Note: the PDK is modified. The flow below ran on IHP SG13G2 with a modified .lib file, in which the cells' delays, pin capacitances and power were randomly rescaled. The results are therefore not those of the original IHP SG13G2. The other PDK files (.lef, .gds, wire RC) are unchanged.

==> src/rtl/shift_pkg.sv <==
// Shared types and sizing helpers for the pipelined barrel shifter.
package shift_pkg;

  typedef enum logic [1:0] {
    OP_LSL = 2'b00,
    OP_LSR = 2'b01,
    OP_ASR = 2'b10,
    OP_ROR = 2'b11
  } shift_op_t;

  // Layers per pipeline group, rounded up so the last group takes the remainder.
  function automatic int unsigned layers_per_stage(input int unsigned shamt_w,
                                                   input int unsigned stages);
    return (shamt_w + stages - 1) / stages;
  endfunction

endpackage

==> src/rtl/shift_layer_group.sv <==
// Combinational group of consecutive barrel-shifter layers; layer k shifts by 2^k
// when amt[k] is set and records the last bit shifted out as the carry.
module shift_layer_group
  import shift_pkg::*;
#(
  parameter int unsigned WIDTH       = 32,
  parameter int unsigned SHAMT_W     = $clog2(WIDTH),
  parameter int unsigned FIRST_LAYER = 0,
  parameter int unsigned NUM_LAYERS  = 1
) (
  input  logic [WIDTH-1:0]   data_in,
  input  logic [SHAMT_W-1:0] amt,
  input  shift_op_t          op,
  input  logic               sign,
  input  logic               carry_in,
  output logic [WIDTH-1:0]   data_out,
  output logic               carry_out
);

  logic unused_inputs;
  assign unused_inputs = ^{amt, op, sign};

  always_comb begin
    data_out  = data_in;
    carry_out = carry_in;
    for (int unsigned i = 0; i < NUM_LAYERS; i++) begin
      if ((amt & (SHAMT_W'(1) << (FIRST_LAYER + i))) != '0) begin
        unique case (op)
          OP_LSL: begin
            carry_out = |(data_out & (WIDTH'(1) << (WIDTH - (1 << (FIRST_LAYER + i)))));
            data_out  = data_out << (1 << (FIRST_LAYER + i));
          end
          OP_LSR: begin
            carry_out = |(data_out & (WIDTH'(1) << ((1 << (FIRST_LAYER + i)) - 1)));
            data_out  = data_out >> (1 << (FIRST_LAYER + i));
          end
          OP_ASR: begin
            carry_out = |(data_out & (WIDTH'(1) << ((1 << (FIRST_LAYER + i)) - 1)));
            data_out  = (data_out >> (1 << (FIRST_LAYER + i))) |
                        ({WIDTH{sign}} & ~({WIDTH{1'b1}} >> (1 << (FIRST_LAYER + i))));
          end
          OP_ROR: begin
            carry_out = |(data_out & (WIDTH'(1) << ((1 << (FIRST_LAYER + i)) - 1)));
            data_out  = (data_out >> (1 << (FIRST_LAYER + i))) |
                        (data_out << (WIDTH - (1 << (FIRST_LAYER + i))));
          end
        endcase
      end
    end
  end

endmodule

==> src/rtl/pipelined_shifter.sv <==
// Pipelined LSL/LSR/ASR/ROR barrel shifter with valid/ready handshake, tag passthrough
// and carry-out; each layer group is followed by a register bank.
module pipelined_shifter
  import shift_pkg::*;
#(
  parameter int unsigned WIDTH   = 32,
  parameter int unsigned SHAMT_W = $clog2(WIDTH),
  parameter int unsigned STAGES  = 2,
  parameter int unsigned TAG_W   = 5
) (
  input  logic               clk,
  input  logic               reset,
  input  logic               in_valid,
  output logic               in_ready,
  input  logic [WIDTH-1:0]   in_data,
  input  logic [SHAMT_W-1:0] in_amt,
  input  logic [1:0]         in_op,
  input  logic [TAG_W-1:0]   in_tag,
  output logic               out_valid,
  input  logic               out_ready,
  output logic [WIDTH-1:0]   out_data,
  output logic               out_carry,
  output logic [TAG_W-1:0]   out_tag
);

  localparam int unsigned LPS = layers_per_stage(SHAMT_W, STAGES);

  logic [STAGES-1:0] valid_q;
  logic [STAGES-1:0] load;
  logic [WIDTH-1:0]   data_q  [STAGES];
  logic [SHAMT_W-1:0] amt_q   [STAGES];
  shift_op_t          op_q    [STAGES];
  logic               sign_q  [STAGES];
  logic               carry_q [STAGES];
  logic [TAG_W-1:0]   tag_q   [STAGES];

  for (genvar s = 0; s < STAGES; s++) begin : g_stage
    localparam int unsigned FIRST = s * LPS;
    localparam int unsigned NUM   = (FIRST >= SHAMT_W) ? 0 :
                                    ((SHAMT_W - FIRST < LPS) ? (SHAMT_W - FIRST) : LPS);

    logic [WIDTH-1:0]   src_data;
    logic [SHAMT_W-1:0] src_amt;
    shift_op_t          src_op;
    logic               src_sign;
    logic               src_carry;
    logic               src_valid;
    logic [TAG_W-1:0]   src_tag;
    logic [WIDTH-1:0]   grp_data;
    logic               grp_carry;

    if (s == 0) begin : g_src
      assign src_valid = in_valid;
      assign src_data  = in_data;
      assign src_amt   = in_amt;
      assign src_op    = shift_op_t'(in_op);
      assign src_sign  = in_data[WIDTH-1];
      assign src_carry = 1'b0;
      assign src_tag   = in_tag;
    end else begin : g_src
      assign src_valid = valid_q[s-1];
      assign src_data  = data_q[s-1];
      assign src_amt   = amt_q[s-1];
      assign src_op    = op_q[s-1];
      assign src_sign  = sign_q[s-1];
      assign src_carry = carry_q[s-1];
      assign src_tag   = tag_q[s-1];
    end

    // A stage may load unless it and every stage after it are full with no output drain.
    assign load[s] = out_ready || !(&valid_q[STAGES-1:s]);

    shift_layer_group #(
      .WIDTH      (WIDTH),
      .SHAMT_W    (SHAMT_W),
      .FIRST_LAYER(FIRST),
      .NUM_LAYERS (NUM)
    ) u_group (
      .data_in  (src_data),
      .amt      (src_amt),
      .op       (src_op),
      .sign     (src_sign),
      .carry_in (src_carry),
      .data_out (grp_data),
      .carry_out(grp_carry)
    );

    always_ff @(posedge clk) begin
      if (reset) begin
        valid_q[s] <= 1'b0;
        data_q[s]  <= '0;
        amt_q[s]   <= '0;
        op_q[s]    <= OP_LSL;
        sign_q[s]  <= 1'b0;
        carry_q[s] <= 1'b0;
        tag_q[s]   <= '0;
      end else if (load[s]) begin
        valid_q[s] <= src_valid;
        data_q[s]  <= grp_data;
        amt_q[s]   <= src_amt;
        op_q[s]    <= src_op;
        sign_q[s]  <= src_sign;
        carry_q[s] <= grp_carry;
        tag_q[s]   <= src_tag;
      end
    end
  end

  // Control fields of the final bank have no consumer beyond the pipe.
  logic unused_tail;
  assign unused_tail = ^{amt_q[STAGES-1], op_q[STAGES-1], sign_q[STAGES-1]};

  assign in_ready  = load[0];
  assign out_valid = valid_q[STAGES-1];
  assign out_data  = data_q[STAGES-1];
  assign out_carry = carry_q[STAGES-1];
  assign out_tag   = tag_q[STAGES-1];

endmodule

==> config.mk <==
export PLATFORM = ihp-sg13g2
export DESIGN_NAME = pipelined_shifter
export DESIGN_NICKNAME = d
export VERILOG_FILES = /design/src/rtl/shift_pkg.sv /design/src/rtl/shift_layer_group.sv /design/src/rtl/pipelined_shifter.sv
export SDC_FILE = /design/constraint.sdc
export NUM_CORES = 1
export LEC_CHECK = 0
export CORE_UTILIZATION = 45
export CTS_BUF_LIST = sg13g2_buf_4 sg13g2_buf_8 sg13g2_buf_16
export DETAILED_ROUTE_END_ITERATION = 16
export DONT_BUFFER_PORTS = 1
export GPL_TIMING_DRIVEN = 0
export LIB_FILES = /design/modified/sg13g2_stdcell_typ_1p20V_25C.lib
export PLACE_DENSITY = 0.69
export SLEW_MARGIN = 20
export SYNTH_ARGS = -nofsm -noshare
export SYNTH_HDL_FRONTEND = slang
export SYNTH_SLANG_ARGS = --single-unit
==> constraint.sdc <==
create_clock -name clk -period 1 [get_ports clk]
set_clock_uncertainty 0.2 [all_clocks]
set_input_delay 0.1 -clock clk [delete_from_list [all_inputs] [get_ports clk]]
set_output_delay 0.1 -clock clk [all_outputs]
set_load 0.01 [all_outputs]
==> ihp-sg13g2_excerpts/config.mk <==
# Excerpt of ihp-sg13g2/config.mk
# The design's config.mk overrides what is set with ?=.
export DONT_USE_CELLS += \
sg13g2_lgcp_1 \
sg13g2_sighold \
sg13g2_slgcp_1 \
sg13g2_dfrbp_2
export IO_PLACER_V ?= Metal2
export IO_PLACER_H ?= Metal3
export CORE_MARGIN ?= 17.5
export PLACE_DENSITY ?= 0.65
export MIN_ROUTING_LAYER    ?= Metal2
export MAX_ROUTING_LAYER    ?= Metal5
==> ihp-sg13g2_excerpts/tech.lef <==
# Excerpt of ihp-sg13g2/lef/sg13g2_tech.lef
LAYER Metal1
  TYPE ROUTING ;
  DIRECTION HORIZONTAL ;
  PITCH 0.42 ;
  WIDTH 0.16 ;
END Metal1
LAYER Metal2
  TYPE ROUTING ;
  DIRECTION VERTICAL ;
  PITCH 0.48 ;
  WIDTH 0.20 ;
END Metal2
LAYER Metal3
  TYPE ROUTING ;
  DIRECTION HORIZONTAL ;
  PITCH 0.42 ;
  WIDTH 0.20 ;
END Metal3
LAYER Metal4
  TYPE ROUTING ;
  DIRECTION VERTICAL ;
  PITCH 0.48 ;
  WIDTH 0.20 ;
END Metal4
LAYER Metal5
  TYPE ROUTING ;
  DIRECTION HORIZONTAL ;
  PITCH 0.42 ;
  WIDTH 0.20 ;
END Metal5
# Excerpt of ihp-sg13g2/lef/sg13g2_stdcell.lef
SITE CoreSite
  CLASS CORE ;
  SIZE 0.48 BY 3.78 ;
END CoreSite
==> ihp-sg13g2_excerpts/setRC.tcl <==
# Excerpt of ihp-sg13g2/setRC.tcl
# kohm/um and pF/um, for estimates until the routed wires are extracted.
set_layer_rc -layer Metal2 -resistance 2.53519E-03 -capacitance 1.69121E-04
set_layer_rc -layer Metal3 -resistance 1.54329E-03 -capacitance 1.82832E-04
set_layer_rc -layer Metal4 -resistance 6.31424E-04 -capacitance 1.66454E-04
set_layer_rc -layer Metal5 -resistance 6.84051E-04 -capacitance 8.57431E-05
set_wire_rc -signal -resistance 2.07259E-03 -capacitance 1.73072E-04
set_wire_rc -clock -resistance 2.48603E-03 -capacitance 1.44812E-04
==> ihp-sg13g2_excerpts/modified/cells.lib <==
/* Modified .lib (not the original IHP SG13G2 values) */
/* Excerpt of the modified library that the flow read. It holds, for a selection of cell families,
   the type with the most instances after synthesis (run 1). It also covers part of the worst setup
   path after layout (run 1). Some of that path's arcs have their delay table, with only the index
   points near the path's slews and loads. Where several tables fit an arc's edges, the slowest sets
   its delay; tables that set no delay on this path are left out. Further tables are examples, with
   their first few index points only. Other cells, attributes and tables are omitted. */
/* /design/modified/sg13g2_stdcell_typ_1p20V_25C.lib (modified) */
library (sg13g2_stdcell_typ_1p20V_25C) {
  delay_model : table_lookup;
  capacitive_load_unit (1,pf);
  leakage_power_unit : "1pW";
  time_unit : "1ns";
  voltage_unit : "1V";
  nom_voltage : 1.2;
  power_lut_template (POWER_7x7ds1) {
    variable_1 : input_transition_time;
    variable_2 : total_output_net_capacitance;
  }
  lu_table_template (TIMING_DELAY_7x7ds1) {
    variable_1 : input_net_transition;
    variable_2 : total_output_net_capacitance;
  }
  power_lut_template (passive_POWER_7x1ds1) {
    variable_1 : input_transition_time;
  }
  cell (sg13g2_a21oi_1) {
    area : 9.072;
    cell_leakage_power : 135.083;
    pin (Y) {
      direction : "output";
      function : "!((A1*A2)+B1)";
      timing () {
        related_pin : "B1";
        timing_sense : negative_unate;
        timing_type : combinational;
        when : "(A1 * !A2)";
        cell_fall (TIMING_DELAY_7x7ds1) {
          index_1 ("0.0186, 0.0966");
          index_2 ("0.001, 0.0234");
          values ( \
            "0.0140245, 0.0468425", \
            "0.0277506, 0.0759295" \
          );
        }
      }
    }
    pin (A1) {
      direction : "input";
      capacitance : 0.00289336;
    }
    pin (A2) {
      direction : "input";
      capacitance : 0.00292751;
    }
    pin (B1) {
      direction : "input";
      capacitance : 0.00276316;
    }
  }
  cell (sg13g2_and2_1) {
    area : 9.072;
    cell_leakage_power : 137.61;
    pin (X) {
      direction : "output";
      function : "(A*B)";
      timing () {
        related_pin : "A";
        timing_sense : positive_unate;
        timing_type : combinational;
        cell_rise (TIMING_DELAY_7x7ds1) {
          index_1 ("0.0186, 0.0966");
          index_2 ("0.001, 0.0234, 0.039");
          values ( \
            "0.053038, 0.108066, 0.143028", \
            "0.0787898, 0.134596, 0.169498" \
          );
        }
      }
    }
    pin (A) {
      direction : "input";
      capacitance : 0.00200862;
    }
    pin (B) {
      direction : "input";
      capacitance : 0.00200353;
    }
  }
  cell (sg13g2_buf_1) {
    area : 7.2576;
    cell_leakage_power : 133.484;
    pin (X) {
      direction : "output";
      function : "A";
    }
    pin (A) {
      direction : "input";
      capacitance : 0.00172018;
    }
  }
  cell (sg13g2_buf_8) {
    area : 23.5872;
    pin (X) {
      direction : "output";
      function : "A";
      timing () {
        related_pin : "A";
        timing_sense : positive_unate;
        timing_type : combinational;
        cell_fall (TIMING_DELAY_7x7ds1) {
          index_1 ("0.0186, 0.0966");
          index_2 ("0.001, 0.1872, 0.312");
          values ( \
            "0.0327812, 0.0668637, 0.085437", \
            "0.052103, 0.0868145, 0.105419" \
          );
        }
      }
    }
    pin (A) {
      direction : "input";
      capacitance : 0.00650999;
    }
  }
  cell (sg13g2_dfrbpq_1) {
    area : 48.9888;
    cell_leakage_power : 556.462;
    pin (Q) {
      direction : "output";
      function : "IQ";
      timing () {
        related_pin : "CLK";
        timing_sense : non_unate;
        timing_type : rising_edge;
        cell_rise (TIMING_DELAY_7x7ds1) {
          index_1 ("0.0186, 0.0966, 0.174");
          index_2 ("0.001, 0.0234");
          values ( \
            "0.128176, 0.181676", \
            "0.158984, 0.212956", \
            "0.180033, 0.233905" \
          );
        }
      }
    }
    pin (CLK) {
      direction : "input";
      capacitance : 0.00227114;
      internal_power () {
        rise_power (passive_POWER_7x1ds1) {
          index_1 ("0.0186, 0.0966, 0.174");
          values ( \
            "0.0185586, 0.0179096, 0.017954" \
          );
        }
      }
    }
    pin (D) {
      direction : "input";
      capacitance : 0.00116409;
    }
    pin (RESET_B) {
      direction : "input";
      capacitance : 0.00417106;
    }
    ff (IQ,IQN) {
      clear : "RESET_B'";
      clocked_on : "CLK";
      next_state : "D";
    }
  }
  cell (sg13g2_inv_1) {
    area : 5.4432;
    cell_leakage_power : 42.2121;
    pin (Y) {
      direction : "output";
      function : "!(A)";
      timing () {
        related_pin : "A";
        timing_sense : negative_unate;
        timing_type : combinational;
        cell_rise (TIMING_DELAY_7x7ds1) {
          index_1 ("0.0186, 0.0966, 0.174");
          index_2 ("0.001, 0.0234");
          values ( \
            "0.0154235, 0.0636727", \
            "0.0298751, 0.0955342", \
            "0.0370945, 0.120773" \
          );
        }
      }
    }
    pin (A) {
      direction : "input";
      capacitance : 0.00312552;
    }
  }
  cell (sg13g2_mux2_1) {
    area : 18.144;
    cell_leakage_power : 201.998;
    pin (X) {
      direction : "output";
      function : "(!S*A0)+(S*A1)";
      timing () {
        related_pin : "A0";
        timing_sense : positive_unate;
        timing_type : combinational;
        cell_rise (TIMING_DELAY_7x7ds1) {
          index_1 ("0.0186, 0.0966");
          index_2 ("0.001, 0.0234");
          values ( \
            "0.0412141, 0.0780547", \
            "0.0597405, 0.0967547" \
          );
        }
      }
    }
    pin (A0) {
      direction : "input";
      capacitance : 0.0025303;
    }
    pin (A1) {
      direction : "input";
      capacitance : 0.002625;
    }
    pin (S) {
      direction : "input";
      capacitance : 0.00459578;
    }
  }
  cell (sg13g2_nand2_1) {
    area : 7.2576;
    cell_leakage_power : 57.6844;
    pin (Y) {
      direction : "output";
      function : "!(A*B)";
      internal_power () {
        related_pin : "B";
        rise_power (POWER_7x7ds1) {
          index_1 ("0.0186, 0.0966, 0.174");
          index_2 ("0.001, 0.0234, 0.039");
          values ( \
            "0.00272377, 0.00292979, 0.00289532", \
            "0.00251076, 0.00273971, 0.00274696", \
            "0.00267321, 0.0026536, 0.00270541" \
          );
        }
      }
    }
    pin (A) {
      direction : "input";
      capacitance : 0.0034054;
    }
    pin (B) {
      direction : "input";
      capacitance : 0.00351418;
    }
  }
  cell (sg13g2_nand4_1) {
    area : 10.8864;
    pin (Y) {
      direction : "output";
      function : "!(A*B*C*D)";
      timing () {
        related_pin : "D";
        timing_sense : negative_unate;
        timing_type : combinational;
        cell_fall (TIMING_DELAY_7x7ds1) {
          index_1 ("0.0186, 0.0966");
          index_2 ("0.001, 0.0234");
          values ( \
            "0.0688537, 0.216539", \
            "0.090299, 0.240688" \
          );
        }
      }
    }
    pin (A) {
      direction : "input";
      capacitance : 0.00338782;
    }
    pin (B) {
      direction : "input";
      capacitance : 0.0035522;
    }
    pin (C) {
      direction : "input";
      capacitance : 0.0035743;
    }
    pin (D) {
      direction : "input";
      capacitance : 0.00353922;
    }
  }
  cell (sg13g2_nor2_2) {
    area : 10.8864;
    pin (Y) {
      direction : "output";
      function : "!(A+B)";
      timing () {
        related_pin : "B";
        timing_sense : negative_unate;
        timing_type : combinational;
        cell_rise (TIMING_DELAY_7x7ds1) {
          index_1 ("0.0186, 0.0966, 0.174");
          index_2 ("0.001, 0.0234, 0.039");
          values ( \
            "0.0291972, 0.0933582, 0.136276", \
            "0.0484898, 0.125247, 0.169129", \
            "0.0584172, 0.151916, 0.199679" \
          );
        }
      }
    }
    pin (A) {
      direction : "input";
      capacitance : 0.00458462;
    }
    pin (B) {
      direction : "input";
      capacitance : 0.00442741;
    }
  }
  cell (sg13g2_nor2b_1) {
    area : 9.072;
    cell_leakage_power : 115.93;
    pin (Y) {
      direction : "output";
      function : "!(A+!B_N)";
    }
    pin (A) {
      direction : "input";
      capacitance : 0.00230955;
    }
    pin (B_N) {
      direction : "input";
      capacitance : 0.00179008;
    }
  }
  cell (sg13g2_nor2b_2) {
    area : 12.7008;
    pin (Y) {
      direction : "output";
      function : "!(A+!B_N)";
      timing () {
        related_pin : "B_N";
        timing_sense : positive_unate;
        timing_type : combinational;
        cell_fall (TIMING_DELAY_7x7ds1) {
          index_1 ("0.0186, 0.0966, 0.174");
          index_2 ("0.001, 0.0468");
          values ( \
            "0.0658466, 0.12199", \
            "0.10043, 0.15756", \
            "0.123593, 0.182036" \
          );
        }
      }
    }
    pin (A) {
      direction : "input";
      capacitance : 0.0044806;
    }
    pin (B_N) {
      direction : "input";
      capacitance : 0.00211757;
    }
  }
  cell (sg13g2_o21ai_1) {
    area : 9.072;
    cell_leakage_power : 119.042;
    pin (Y) {
      direction : "output";
      function : "!((A1+A2)*B1)";
      timing () {
        related_pin : "A1";
        timing_sense : negative_unate;
        timing_type : combinational;
        cell_rise (TIMING_DELAY_7x7ds1) {
          index_1 ("0.0186, 0.0966");
          index_2 ("0.001, 0.0234");
          values ( \
            "0.0394365, 0.13194", \
            "0.0562555, 0.151059" \
          );
        }
      }
      internal_power () {
        related_pin : "B1";
        rise_power (POWER_7x7ds1) {
          index_1 ("0.0186, 0.0966, 0.174");
          index_2 ("0.001, 0.0234, 0.039");
          values ( \
            "0.00296896, 0.00386929, 0.00385593", \
            "0.00270009, 0.00345551, 0.00352383", \
            "0.00296003, 0.00320192, 0.00344096" \
          );
        }
      }
    }
    pin (A1) {
      direction : "input";
      capacitance : 0.00364127;
    }
    pin (A2) {
      direction : "input";
      capacitance : 0.00360785;
    }
    pin (B1) {
      direction : "input";
      capacitance : 0.0034664;
    }
  }
  cell (sg13g2_or2_1) {
    area : 9.072;
    cell_leakage_power : 111.448;
    pin (X) {
      direction : "output";
      function : "(A+B)";
      timing () {
        related_pin : "A";
        timing_sense : positive_unate;
        timing_type : combinational;
        cell_fall (TIMING_DELAY_7x7ds1) {
          index_1 ("0.0186, 0.0966");
          index_2 ("0.001, 0.0234, 0.039");
          values ( \
            "0.062128, 0.105442, 0.129581", \
            "0.081799, 0.125664, 0.149824" \
          );
        }
      }
    }
    pin (A) {
      direction : "input";
      capacitance : 0.00227125;
    }
    pin (B) {
      direction : "input";
      capacitance : 0.00211335;
    }
  }
  cell (sg13g2_tiehi) {
    area : 7.2576;
    cell_leakage_power : 60.9694;
    pin (L_HI) {
      direction : "output";
      function : "1";
    }
  }
}
The following results are with the modified .lib, not the original.
# Yosys cells after proc, flatten, opt, wreduce, memory -nomap -nowiden
# Memory sizes are Yosys's and may differ from the RTL's.
# Index checks and enable logic that the tools add are counted.
# Widths: inputs -> output; s select.
dict set report classes {
  mul 0
  order_cmp 0
  n_shift 0
  add_sub_neg 0
  n_mux 40
  n_reduce_logical 9
  n_div 0
  n_eq_ne 6
  bitwise_logic 22
}
# op n
set ops {}
lappend ops {{$pmux 32 s4} 5}
lappend ops {{$mux 32} 7}
lappend ops {{$or 16x32->32} 2}
lappend ops {{$or 24x32->32} 2}
lappend ops {{$or 28x32->32} 2}
lappend ops {{$or 30x32->32} 2}
lappend ops {{$or 31x32->32} 2}
lappend ops {{$mux 5} 4}
lappend ops {{$mux 1} 17}
lappend ops {{$or 1x1->1} 12}
lappend ops {{$pmux 1 s2} 5}
lappend ops {{$eq 2x2->1 const B} 4}
lappend ops {{$reduce_or 3->1} 2}
lappend ops {{$eq 2x1->1 const B} 2}
lappend ops {{$logic_not 2->1} 2}
lappend ops {{$mux 2} 2}
lappend ops {{$logic_not 1->1} 2}
lappend ops {{$logic_or 1x1->1} 2}
lappend ops {{$reduce_and 2->1} 1}
dict set report totals {
  output_inout_bits 40
  ramBits 92
  register_bits 2
  latch_bits 0
  mem_bits_ro 0
  memories 6
  in_bits 48
  elab_cells 85
}
# name depth width read_ports rd_clocked_by_memory_dff wr line
set memory_table {}
lappend memory_table {data_q 2 32 2 0 2 pipelined_shifter.sv:30} ;# logic [WIDTH-1:0] data_q [STAGES];
lappend memory_table {amt_q 2 5 1 0 2 pipelined_shifter.sv:31} ;# logic [SHAMT_W-1:0] amt_q [STAGES];
lappend memory_table {tag_q 2 5 2 0 2 pipelined_shifter.sv:35} ;# logic [TAG_W-1:0] tag_q [STAGES];
lappend memory_table {op_q 2 2 1 0 2 pipelined_shifter.sv:32} ;# shift_op_t op_q [STAGES];
lappend memory_table {carry_q 2 1 2 0 2 pipelined_shifter.sv:34} ;# logic carry_q [STAGES];
lappend memory_table {sign_q 2 1 1 0 2 pipelined_shifter.sv:33} ;# logic sign_q [STAGES];

# Depth between registers and ports, before layout
# Gate-level depths: netlist (run 1).
dict set report logic_depth {
  ltp_word 10
  mapped_depth 11
  depth_no_buf 7
}

# Modules after synthesis
# A second synthesis (run 1) with hierarchy kept.
dict set report hier_totals {
  cells_unflattened 1151
  hier_area_um2 15707.7
}
# mod cells_per_inst instances seq_area_each_um2 area_per_inst_um2
set by_module_without_submodules {}
lappend by_module_without_submodules {pipelined_shifter 380 1 4213.0 6669.7}
lappend by_module_without_submodules {{shift_layer_group (g_stage[0].u_group)} 550 1 0.0 6524.1}
lappend by_module_without_submodules {{shift_layer_group (g_stage[1].u_group)} 221 1 0.0 2513.8}

# Worst setup path after synthesis (run 1)
# OpenSTA, ideal clock, no wires.
dict set report synth_path {
  path_type {flip-flop to flip-flop}
  startpoint {reg valid_q[1], in the netlist out_valid}
  endpoint {mem data_q[0][4]}
  arrival_ns 0.622
  t_required_ns 0.696
  setup_ns 0.104
  synth_period_minus_slack_ns 0.926
  n_path_buf 2
  path_stages_with_launch 9
  setup_slack_ns 0.074
  path_cell_list {dfrbpq_1 -> nor2b_2 -> and2_1 -> buf_2 -> inv_4 -> buf_8 -> nor2_2 -> a221oi_1 -> a221oi_1}
}
# item line
set synth_lines {}
lappend synth_lines {{start, declared} pipelined_shifter.sv:28} ;# logic [STAGES-1:0] valid_q;
lappend synth_lines {{start signal, assigned by index} pipelined_shifter.sv:98} ;# valid_q[s] <= src_valid;
lappend synth_lines {{end, declared} pipelined_shifter.sv:30}

# Use of the excerpt's cells after synthesis (run 1)
# cell n area_um2
set synth_cells_by_type {}
lappend synth_cells_by_type {nand2_1 140 1016.1}
lappend synth_cells_by_type {o21ai_1 113 1025.1}
lappend synth_cells_by_type {a21oi_1 107 970.7}
lappend synth_cells_by_type {buf_1 89 645.9}
lappend synth_cells_by_type {dfrbpq_1 83 4066.1}
lappend synth_cells_by_type {nor2b_1 50 453.6}
lappend synth_cells_by_type {mux2_1 45 816.5}
lappend synth_cells_by_type {inv_1 28 152.4}
lappend synth_cells_by_type {and2_1 23 208.7}
lappend synth_cells_by_type {or2_1 10 90.7}
lappend synth_cells_by_type {buf_8 7 165.1}
lappend synth_cells_by_type {nand4_1 6 65.3}
lappend synth_cells_by_type {nor2_2 6 65.3}
lappend synth_cells_by_type {nor2b_2 2 25.4}
lappend synth_cells_by_type {tiehi 1 7.3}
lappend synth_cells_by_type {{other types (20)} 388 4706.2}
lappend synth_cells_by_type {total 1098 14480.4}

# Slew, load and delay along the final worst setup path (run 1)
# Loads are pin plus wire capacitance. Wire resistance can move a delay away from a plain table lookup.
dict set report layout_launch {
  path_type {input port to flip-flop}
  port_arrival_ns 0.1000
}
# cell pins edge_in_out wire_delay_in_ns in_slew_ns fanout output_load_pF arc_delay_ns
set layout_arcs {}
lappend layout_arcs {buf_8 {A -> X} {fall -> fall} 0.0001 0.0001 7 0.0376 0.0346}
lappend layout_arcs {or2_1 {A -> X} {fall -> fall} 0.0008 0.0146 1 0.0037 0.0663}
lappend layout_arcs {buf_4 {A -> X} {fall -> fall} 0.0000 0.0196 3 0.0358 0.0446}
lappend layout_arcs {buf_8 {A -> X} {fall -> fall} 0.0008 0.0214 8 0.0664 0.0445}
lappend layout_arcs {buf_4 {A -> X} {fall -> fall} 0.0016 0.0207 3 0.0272 0.0422}
lappend layout_arcs {buf_8 {A -> X} {fall -> fall} 0.0002 0.0178 8 0.0589 0.0426}
lappend layout_arcs {nor2_2 {B -> Y} {fall -> rise} 0.0013 0.0191 2 0.0187 0.0799}
lappend layout_arcs {buf_1 {A -> X} {rise -> rise} 0.0005 0.0866 1 0.0035 0.0448}
lappend layout_arcs {a21oi_1 {B1 -> Y} {rise -> fall} 0.0000 0.0140 1 0.0060 0.0204}
lappend layout_arcs {a22oi_1 {A2 -> Y} {fall -> rise} 0.0001 0.0382 1 0.0068 0.0648}
lappend layout_arcs {nand4_1 {D -> Y} {rise -> fall} 0.0001 0.0611 1 0.0130 0.1606}
lappend layout_arcs {nor2b_2 {B_N -> Y} {fall -> fall} 0.0003 0.1430 1 0.0032 0.1171}
dict set report layout_path_end {
  arrival_ns 0.8681
  t_required_ns 0.8292
  setup_slack_ns -0.0389
}

The following results are with the modified .lib, not the original.
==> impl_metrics.yaml, run 1 <==
global_route:
  grt_pass1_vias: 9521
  grt_pass1_wl_mm: 72.6
  grt_antenna_before_repair: 0
  overflow: 0
  grt_usage: 0.143
  grt_max_degree: 17
timing:
  period_share: 1.04
  setup_viol: 5
  finalMaxSlewViolations: 0
  fmax_mhz: 963
  min_period_ps: 1040
  drv_fanout: 1
  tightest_slew_ps: 195
  fin_ws_ps: -38.9
  hold_viol: 0
  holdWs_ps: 19.2
  rsz0062_at_grt: "true"
  slew-limit-headroom: 0.922
power:
  ir_worst_vdd_mv: 14.0
  p_per_area_nw_per_um2: 798
  p_leak_nw: 1000
drt:
  dr.pass1.iters: 5
  wl_metal2_mm: 20.7
  routed_via_density: 7.30
  via_count: 9996
  detail_route.wl_per_cell_um: 36.9
  top_layer: "Metal5"
  drc: 0
  antenna_left: 0
  drtIter0Drc: 1343
  drt-total-wl_mm: 50.5
  metal4_length_mm: 7.47
  metal3_wirelength_mm: 21.5
yosys:
  yosysSeqAreaShare: 0.281
  ys_types: 35
  yosys_warnings: 1
  synthCells: 1098
  synth_area_per_cell_um2: 13.2
  synth_simple_gate_area_frac: 0.225
  synth_xor_area_frac: 0
  synth_compound_area_frac: 0.280
  synth_comb_area_leader: "compound AO/OA/AOI/OAI gates"
  ys_ff_latch: 83
  netlist_area_um2: 14500
  synth_mux_area_frac: 0.104
final_layout:
  antennaDiodeCount: 0
  area_growth_pct: 31.6
  final_area_um2: 19100
  drive_gt1_frac: 0.196
  final-instance-count-excl-fill: 1370
  nets: 1407
worst_hold_path:
  hold_path_class: "in -> reg"
cts:
  clock_path_buffers: 2
  cts.clk_slew.worst_paths_ps: 10
  cts_tree: "built"
  clock_sinks: 83
  clockRootBuffer: "buf_8"
  numCtsBuffers: 17
  clk_latency_ps: 130
  htree_num_levels: 4
status:
  run_status: "complete, but fails checks"
  violations: "fanout limit, setup timing"
place:
  dpl.hpwl_mm: 38.8
  gp_congestion: 0.606
  dp_worst_setup_slack_ps: -633
  placed_cells: 1274
  placed_cell_area_um2: 15800
  io_buffers: 0
worst_setup_path:
  cp-end-kind: "register"
  critPathLaunchType: "primary input"
  crit_type: "in -> reg"
  critPathArrivalTime_ps: 870
  cp_max_fo: 8
  cp.required_ps: 830
  regToRegSetupSlack_ps: -20
floorplan:
  die_area_um2: 46000
  die_width_um: 214
  core_area_um2: 31800
  die_y_um: 214
  start_util: 0.455
  pin_count: 88
  num_rows: 47
  nWellTaps: 0
job:
  max-cap-violations: 0
[layout make-up]
type	instances	area (um2)
Buffer	145	1670
Fill cell	1701	12700
Multi-Input combinational cell	832	9060
Tie cell	83	602
Sequential cell	83	4080
Clock buffer	30	938
Inverter	30	183
Timing Repair Buffer	167	2530
[stage by stage]
stage          utilization  setup TNS [ps]  power, W
2_1_floorplan            -               0   0.00990
3_3_place_gp         0.474           -2660    0.0105
3_5_place_dp         0.495          -23600    0.0106
6_report             0.599            -107    0.0152
4_1_cts              0.576           -3.30    0.0150
5_1_grt              0.599            -419    0.0155
[routing by layer]
layer,track usage,vias up
Metal1,-,4411
Metal2,0.322,4491
Metal3,0.228,1001
Metal4,0.0311,93
Metal5,0.00177,-
[critical path, cell delays in order]
cell and delay, ps:
buf_8 30, or2_1 70, buf_4 40, buf_8 40
buf_4 40, buf_8 40, nor2_2 80, buf_1 40
a21oi_1 20, a22oi_1 60, nand4_1 160, nor2b_2 120
[cell usage after synthesis (all sizes together)]
library cell,count,area [um2]
or3,2,25.4
and3,5,63.5
and2,23,209
nor4,8,87.1
nor2b,52,479
o21ai,113,1030
nand4,6,65.3
a21oi,107,971
nand2,143,1050
or4,1,14.5
buf,152,1420
and4,2,29.0
a21o,73,927
nor3,22,221
a22oi,57,618
nor2,54,414
or2,10,90.7
mux2,45,816
tiehi,1,7.26
dfrbpq,83,4070
inv,30,174
nand3b,1,12.7
mux4,18,686
nand3,33,299
a221oi,35,508
nand2b,22,205
[what timing repair did]
item                                    4_1_cts  5_1_grt
cloned                                        0        0
endpoints found under the setup margin       77       79
setup buffers                                41       27
pin swaps                                    36       51
hold endpoints to repair                     15        1
gates resized for setup                     209      107
hold buffers                                 13        1
[path summary, 6_finish.rpt]
kind	from	endpoint	depth (start not counted)
min	in_data[4]	data_q[0][3]	6
min reg2reg	tag_q[0][3]	tag_q[0][3]	2
max reg2reg	out_valid	data_q[0][4]	10
max	in_op[1]	data_q[0][12]	12
[registers in the layout (all words and copies together) (netlist names)]
signal and cells:
g_stage.src_valid 1, data_q 64, sign_q 1, amt_q 2, out_valid 1, carry_q 2
op_q 2, tag_q 10
[where the power goes]
part	internal, W	switching, W
clock network	0.00313	0.000944
logic	0.00146	0.00142
registers	0.00811	0.000134
total	0.0127	0.00250
[cell families (layout without fill, tap and decap cells)]
logic type / after synthesis / after routing
muxes: 63 / 63
DFF: 83 / 83
AOI/OAI and AO/OA: 385 / 385
other: 1 / 83
buffers and inverters: 182 / 372
and+or+nand+nor: 384 / 384
[placed cells by master, fill, tap and decap left out, drive strengths merged]
| master | n |
|---|---|
| or3 | 2 |
| a22oi | 57 |
| a221oi | 35 |
| nand4 | 6 |
| mux4 | 18 |
| mux2 | 45 |
| inv | 30 |
| o21ai | 113 |
| dlygate4sd3 | 14 |
| nor2 | 54 |
| tiehi | 83 |
| nand3b | 1 |
| or4 | 1 |
| a21o | 73 |
| and3 | 5 |
| nor3 | 22 |
| or2 | 10 |
| and2 | 23 |
| a21oi | 107 |
| and4 | 2 |
| dfrbpq | 83 |
| nand2 | 143 |
| nand3 | 33 |
| nand2b | 22 |
| nor2b | 52 |
| buf | 328 |
| nor4 | 8 |
(Power assumes the default switching activity.)
==> run 2, diff against run 1 <==
--- a/config.mk
+++ b/config.mk
@@ -5,14 +5,17 @@
 export SDC_FILE = /design/constraint.sdc
 export NUM_CORES = 1
 export LEC_CHECK = 0
+export CORE_ASPECT_RATIO = 1.5
 export CORE_UTILIZATION = 45
 export CTS_BUF_LIST = sg13g2_buf_4 sg13g2_buf_8 sg13g2_buf_16
 export DETAILED_ROUTE_END_ITERATION = 16
 export DONT_BUFFER_PORTS = 1
 export GPL_TIMING_DRIVEN = 0
 export LIB_FILES = /design/modified/sg13g2_stdcell_typ_1p20V_25C.lib
-export PLACE_DENSITY = 0.69
+export PLACE_DENSITY = 0.68
 export SLEW_MARGIN = 20
 export SYNTH_ARGS = -nofsm -noshare
 export SYNTH_HDL_FRONTEND = slang
+export SYNTH_HIERARCHICAL = 1
 export SYNTH_SLANG_ARGS = --single-unit
+export TNS_END_PERCENT = 10
The following results are with the modified .lib, not the original.
==> run 2 against run 1 <==
Via count is 5.0% higher. Sequential share of layout area down 1.5 points. The run still ends with fanout limit, setup timing unresolved. Non-clock buffer count is 20 higher. Hold slack gained 1.1 ps. First-iteration DRC count shrank 9.4%. Area after synthesis is 6.9% higher. Utilization increased by 0.88 points. Critical path depth is 5 higher. Critical path type unchanged. Maximum frequency about the same. Flip-flop and latch count unchanged. Synthesized cell count grew 3.7%.
==> impl_metrics.yaml, run 2 <==
drt:
  drtIter0Drc: 1217
  drc: 0
  metal3_wirelength_mm: 17.5
  routed_via_density: 7.29
  via_count: 10497
  wl_metal2_mm: 22.4
  dr.pass1.iters: 6
  top_layer: "Metal5"
  metal4_length_mm: 11.9
  drt-total-wl_mm: 52.4
  detail_route.wl_per_cell_um: 36.4
  antenna_left: 0
yosys:
  yosys_warnings: 5
  netlist_area_um2: 15500
  synthCells: 1139
  synth_area_per_cell_um2: 13.6
final_layout:
  largest_reg_flops: 64
  nets: 1476
  top_register: "data_q"
  area_growth_pct: 32.4
  fillers: 1757
  largest_registers: "data_q: 64 flops, tag_q: 10 flops"
  final_cell_mix: "nand2_1 (158), a21oi_1 (158), buf_1 (154)"
  drive_gt1_frac: 0.175
  final-instance-count-excl-fill: 1439
  antennaDiodeCount: 0
worst_setup_path:
  cp_max_fo: 8
  endpoint: "data_q[0][8]"
  ff2ff_path_depth: 11
  cp-end-kind: "register"
  crit_type: "in -> reg"
  worstReg2RegEnd: "data_q[1][4]"
  critPathArrivalTime_ps: 870
  cp.required_ps: 830
  regToRegStartpoint: "amt_q[0][3]"
  regToRegSetupSlack_ps: -10
  startpoint: "in_op[1]"
  critPathLaunchType: "primary input"
timing:
  fmax_mhz: 963
  fin_ws_ps: -38.9
  hold_viol: 0
  drv_fanout: 1
  min_period_ps: 1040
  holdWs_ps: 20.3
  setup_viol: 3
  rsz0062_at_grt: "true"
  tightest_slew_ps: 238
  finalMaxSlewViolations: 0
  period_share: 1.04
  slew-limit-headroom: 0.905
global_route:
  overflow: 0
  grt_max_degree: 17
  grt_pass1_vias: 9674
  grt_usage: 0.134
  grt_pass1_wl_mm: 72.7
  grt_antenna_before_repair: 0
floorplan:
  die_area_um2: 48900
  die_width_um: 186
  start_util: 0.459
  nWellTaps: 0
  core_area_um2: 33700
  num_rows: 59
  pin_count: 88
  die_y_um: 262
power:
  pwr-share-seq: 0.529
  switchingPower_w: 0.00266
  p_sw_frac: 0.169
  internal-power_w: 0.0131
  pwr-share-clk: 0.262
  p_leak_nw: 1070
  p_per_area_nw_per_um2: 768
  ir_worst_vdd_mv: 18.7
  comb_power_share: 0.210
status:
  violations: "fanout limit, setup timing"
  run_status: "complete, but fails checks"
worst_hold_path:
  hold_path_class: "in -> reg"
cts:
  cts.clk_slew.worst_paths_ps: 10
  cts_tree: "built"
  clock_path_buffers: 2
  clockRootBuffer: "buf_8"
  numCtsBuffers: 17
  clk_latency_ps: 130
  clock_sinks: 83
  htree_num_levels: 4
place:
  placed_cells: 1324
  gp_congestion: 0.530
  io_buffers: 0
  dpl.hpwl_mm: 40.2
job:
  max-cap-violations: 0
run 2: per-layer routing:
layer / up-vias / track usage
Metal5: - / 0
Metal4: 114 / 0.0690
Metal3: 1066 / 0.165
Metal2: 4683 / 0.326
Metal1: 4634 / -
run 2: layout make-up:
| class | count | area [um2] | share of cell area |
|---|---|---|---|
| plain buffers | 144 | 2250 | 0.110 |
| flip-flops and latches | 83 | 4080 | 0.199 |
| repair buffers | 188 | 2810 | 0.137 |
| inverters | 17 | 107 | 0.00522 |
| tie cells | 84 | 610 | 0.0297 |
| multi-input cells | 893 | 9720 | 0.474 |
| clock buffers | 30 | 938 | 0.0457 |
run 2: worst max-delay path: stages:
cell     delay (ps)
buf_8            30
buf_16           30
or2_1            70
buf_8            40
buf_16           40
buf_8            40
buf_8            40
buf_8            40
a21oi_1          50
o21ai_1          30
o21ai_1         100
buf_1            50
buf_1            30
buf_1            30
o21ai_1          40
nand2_1          40
a21oi_1          30
run 2: power by group through the flow:
stage,Sequential (W),Combinational (W),Clock [W]
after floorplan,0.00825,0.00197,0
after global placement,0.00834,0.00247,0
after detailed placement,0.00835,0.00260,0
after CTS,0.00833,0.00283,0.00415
after global routing,0.00835,0.00345,0.00427
final,0.00833,0.00331,0.00412
run 2: metrics by stage:
step	setup WS, ps	setup TNS, ps	cell area [um2]	total power (W)	utilization
after CTS	-27.3	-70.1	18800	0.0153	0.557
after detailed placement	-552	-18120	16800	0.0109	0.499
after floorplan	77.2	0	16100	0.0102	-
after global routing	-77.7	-873	20500	0.0161	0.608
after global placement	-186	-1530	16100	0.0108	0.477
final	-38.9	-82.9	20500	0.0158	0.608
run 2: worst min-delay path by stage:
stage	end	start	cells after the start	slack (ps)
3_5_place_dp	g_stage[1].src_valid	in_valid	2	-30
4_1_cts	data_q[1][1]	out_ready	4	3
6_report	sign_q[0]	out_ready	4	20
5_1_grt	sign_q[0]	out_ready	4	2
3_3_place_gp	g_stage[1].src_valid	in_valid	2	-30
2_1_floorplan	g_stage[1].src_valid	in_valid	2	-30
run 2: repair_timing:
action	4_1_cts	5_1_grt
hold buffers	18	0
resized for setup	132	132
endpoints found under the hold margin	25	0
setup buffers	9	58
pin swaps	26	76
endpoints found under the setup margin	70	68
==> run 3, diff against run 2 <==
--- a/config.mk
+++ b/config.mk
@@ -10,7 +10,6 @@
 export CTS_BUF_LIST = sg13g2_buf_4 sg13g2_buf_8 sg13g2_buf_16
 export DETAILED_ROUTE_END_ITERATION = 16
 export DONT_BUFFER_PORTS = 1
-export GPL_TIMING_DRIVEN = 0
 export LIB_FILES = /design/modified/sg13g2_stdcell_typ_1p20V_25C.lib
 export PLACE_DENSITY = 0.68
 export SLEW_MARGIN = 20
The following results are with the modified .lib, not the original.
==> run 3 against run 2 <==
Utilization down 9.0 points. Highest routed layer unchanged. Critical endpoint is now tag_q[0][4]. Flip-flop and latch count unchanged. Largest power group unchanged. The flow finishes with violations (hold timing, fanout limit). Routed wire length decreased by 23%.
==> impl_metrics.yaml, run 3 (synthesized netlist as in run 2, its figures left out) <==
drt:
  detail_route.wl_per_cell_um: 30.0
  via_count: 9435
  routed_via_density: 7.03
  metal4_length_mm: 4.64
  drtIter0Drc: 901
  metal3_wirelength_mm: 15.5
  drc: 0
  antenna_left: 0
  drt-total-wl_mm: 40.3
  dr.pass1.iters: 5
  wl_metal2_mm: 20.1
timing:
  rsz0062_at_grt: "true"
  fmax_mhz: 1030
  hold_viol: 10
  min_period_ps: 971
  period_share: 0.971
  slew-limit-headroom: 0.905
  holdWs_ps: -45.3
  setup_viol: 0
  tightest_slew_ps: 239
  fin_ws_ps: 28.6
  drv_fanout: 3
  finalMaxSlewViolations: 0
worst_setup_path:
  crit_type: "reg -> reg"
  endpoint: "tag_q[0][4]"
  critPathArrivalTime_ps: 810
  ff2ff_path_depth: 7
  critPathLaunchType: "register"
  cp-end-kind: "register"
  cp_max_fo: 7
  worstReg2RegEnd: "tag_q[0][4]"
  cp.required_ps: 830
  regToRegStartpoint: "out_valid"
  startpoint: "out_valid"
  regToRegSetupSlack_ps: 30
cts:
  clock_sinks: 83
  clock_path_buffers: 2
  htree_num_levels: 4
  numCtsBuffers: 17
  cts_tree: "built"
  clk_latency_ps: 130
  clockRootBuffer: "buf_8"
  cts.clk_slew.worst_paths_ps: 10
global_route:
  overflow: 0
  grt_antenna_before_repair: 0
  grt_max_degree: 116
  grt_pass1_vias: 8595
  grt_usage: 0.106
  grt_pass1_wl_mm: 60.1
final_layout:
  top_register: "data_q"
  final_common_cell: "a21oi_1"
  final-instance-count-excl-fill: 1342
  antennaDiodeCount: 0
  area_growth_pct: 12.9
  largest_reg_flops: 64
  final_cell_mix: "a21oi_1 (169), nand2_1 (163), buf_1 (143)"
  drive_gt1_frac: 0.0976
  nets: 1379
  final_util: 0.518
  largest_registers: "data_q: 64 flops, tag_q: 10 flops"
  fillers: 2000
floorplan:
  core_area_um2: 33700
  num_rows: 59
  nWellTaps: 0
  start_util: 0.459
  die_width_um: 186
  die_y_um: 262
  pin_count: 88
  die_area_um2: 48900
place:
  dp_worst_setup_slack_ps: -36.1
  io_buffers: 0
  gp_congestion: 0.504
  dpl.hpwl_mm: 30.5
  placed_cells: 1280
job:
  max-cap-violations: 0
status:
  run_status: "complete, but fails checks"
  violations: "hold timing, fanout limit"
worst_hold_path:
  hold_path_class: "in -> reg"
power:
  p_leak_nw: 1150
  fin_total_pwr_w: 0.0148
  ir_worst_vdd_mv: 18.2
  p_per_area_nw_per_um2: 845
==> run 3: changes by cell type in the layout (fill, tap and decap cells not counted), moves of 9 or more <==
cell	change
dlygate4sd3_1	+9
a21oi_1	+11
buf_4	-17
buf_1	-11
buf_16	-37
buf_8	-46
a21oi_2	-11
==> run 3: how the worst min path moves through the flow <==
stage          cells after the start  startpoint                    to  slack [ps]
3_5_place_dp                       1       reset         data_q[1][12]         -40
3_3_place_gp                       1       reset          data_q[1][2]         -30
4_1_cts                            1       reset         data_q[1][12]        -180
5_1_grt                            5   in_amt[2]            carry_q[0]           9
6_report                           4   in_amt[0]          data_q[0][4]         -50
2_1_floorplan                      2    in_valid  g_stage[1].src_valid         -30
==> run 3: timing repair <==
| item | CTS | global route |
|---|---|---|
| setup buffers | 0 | 3 |
| hold endpoints to repair | 83 | 71 |
| gates resized for setup | 0 | 19 |
| hold buffers | 16 | 13 |
| endpoints found under the setup margin | 0 | 33 |
==> run 3: cell type report <==
class	instances	area (um2)	area share
Inverter	17	98.0	0.00560
Tie cell	84	610	0.0349
Clock buffer	30	938	0.0537
Timing Repair Buffer	235	2160	0.123
Sequential cell	83	4070	0.233
Multi-Input combinational cell	893	9610	0.550
==> run 3: power breakdown <==
| part | internal (W) | switching, W |
|---|---|---|
| clock network | 0.00313 | 0.000992 |
| logic | 0.00131 | 0.00103 |
| registers | 0.00812 | 0.000197 |
==> run 3: metrics by stage <==
| step | setup TNS (ps) | hold WS, ps | cell area [um2] |
|---|---|---|---|
| after floorplan | 0 | -30.7 | 16100 |
| after global placement | -120 | -33.9 | 15900 |
| after detailed placement | -156 | -35.1 | 15900 |
| after CTS | 0 | -179 | 17100 |
| after global routing | -87.8 | 8.99 | 17500 |
| final | 0 | -45.3 | 17500 |
==> run 3: layer usage <==
layer | global-route usage | share of wire
Metal2 | 0.286 | 0.50
Metal5 | 0 | 0.0016
Metal4 | 0.0112 | 0.12
Metal3 | 0.141 | 0.38
==> run 3: critical path, stage by stage, from the launching register on <==
cell and delay, ps:
dfrbpq_1 140, nor2b_2 90, buf_2 40, buf_4 50
buf_4 50, nand3_1 60, a21oi_1 50, dlygate4sd3_1 190
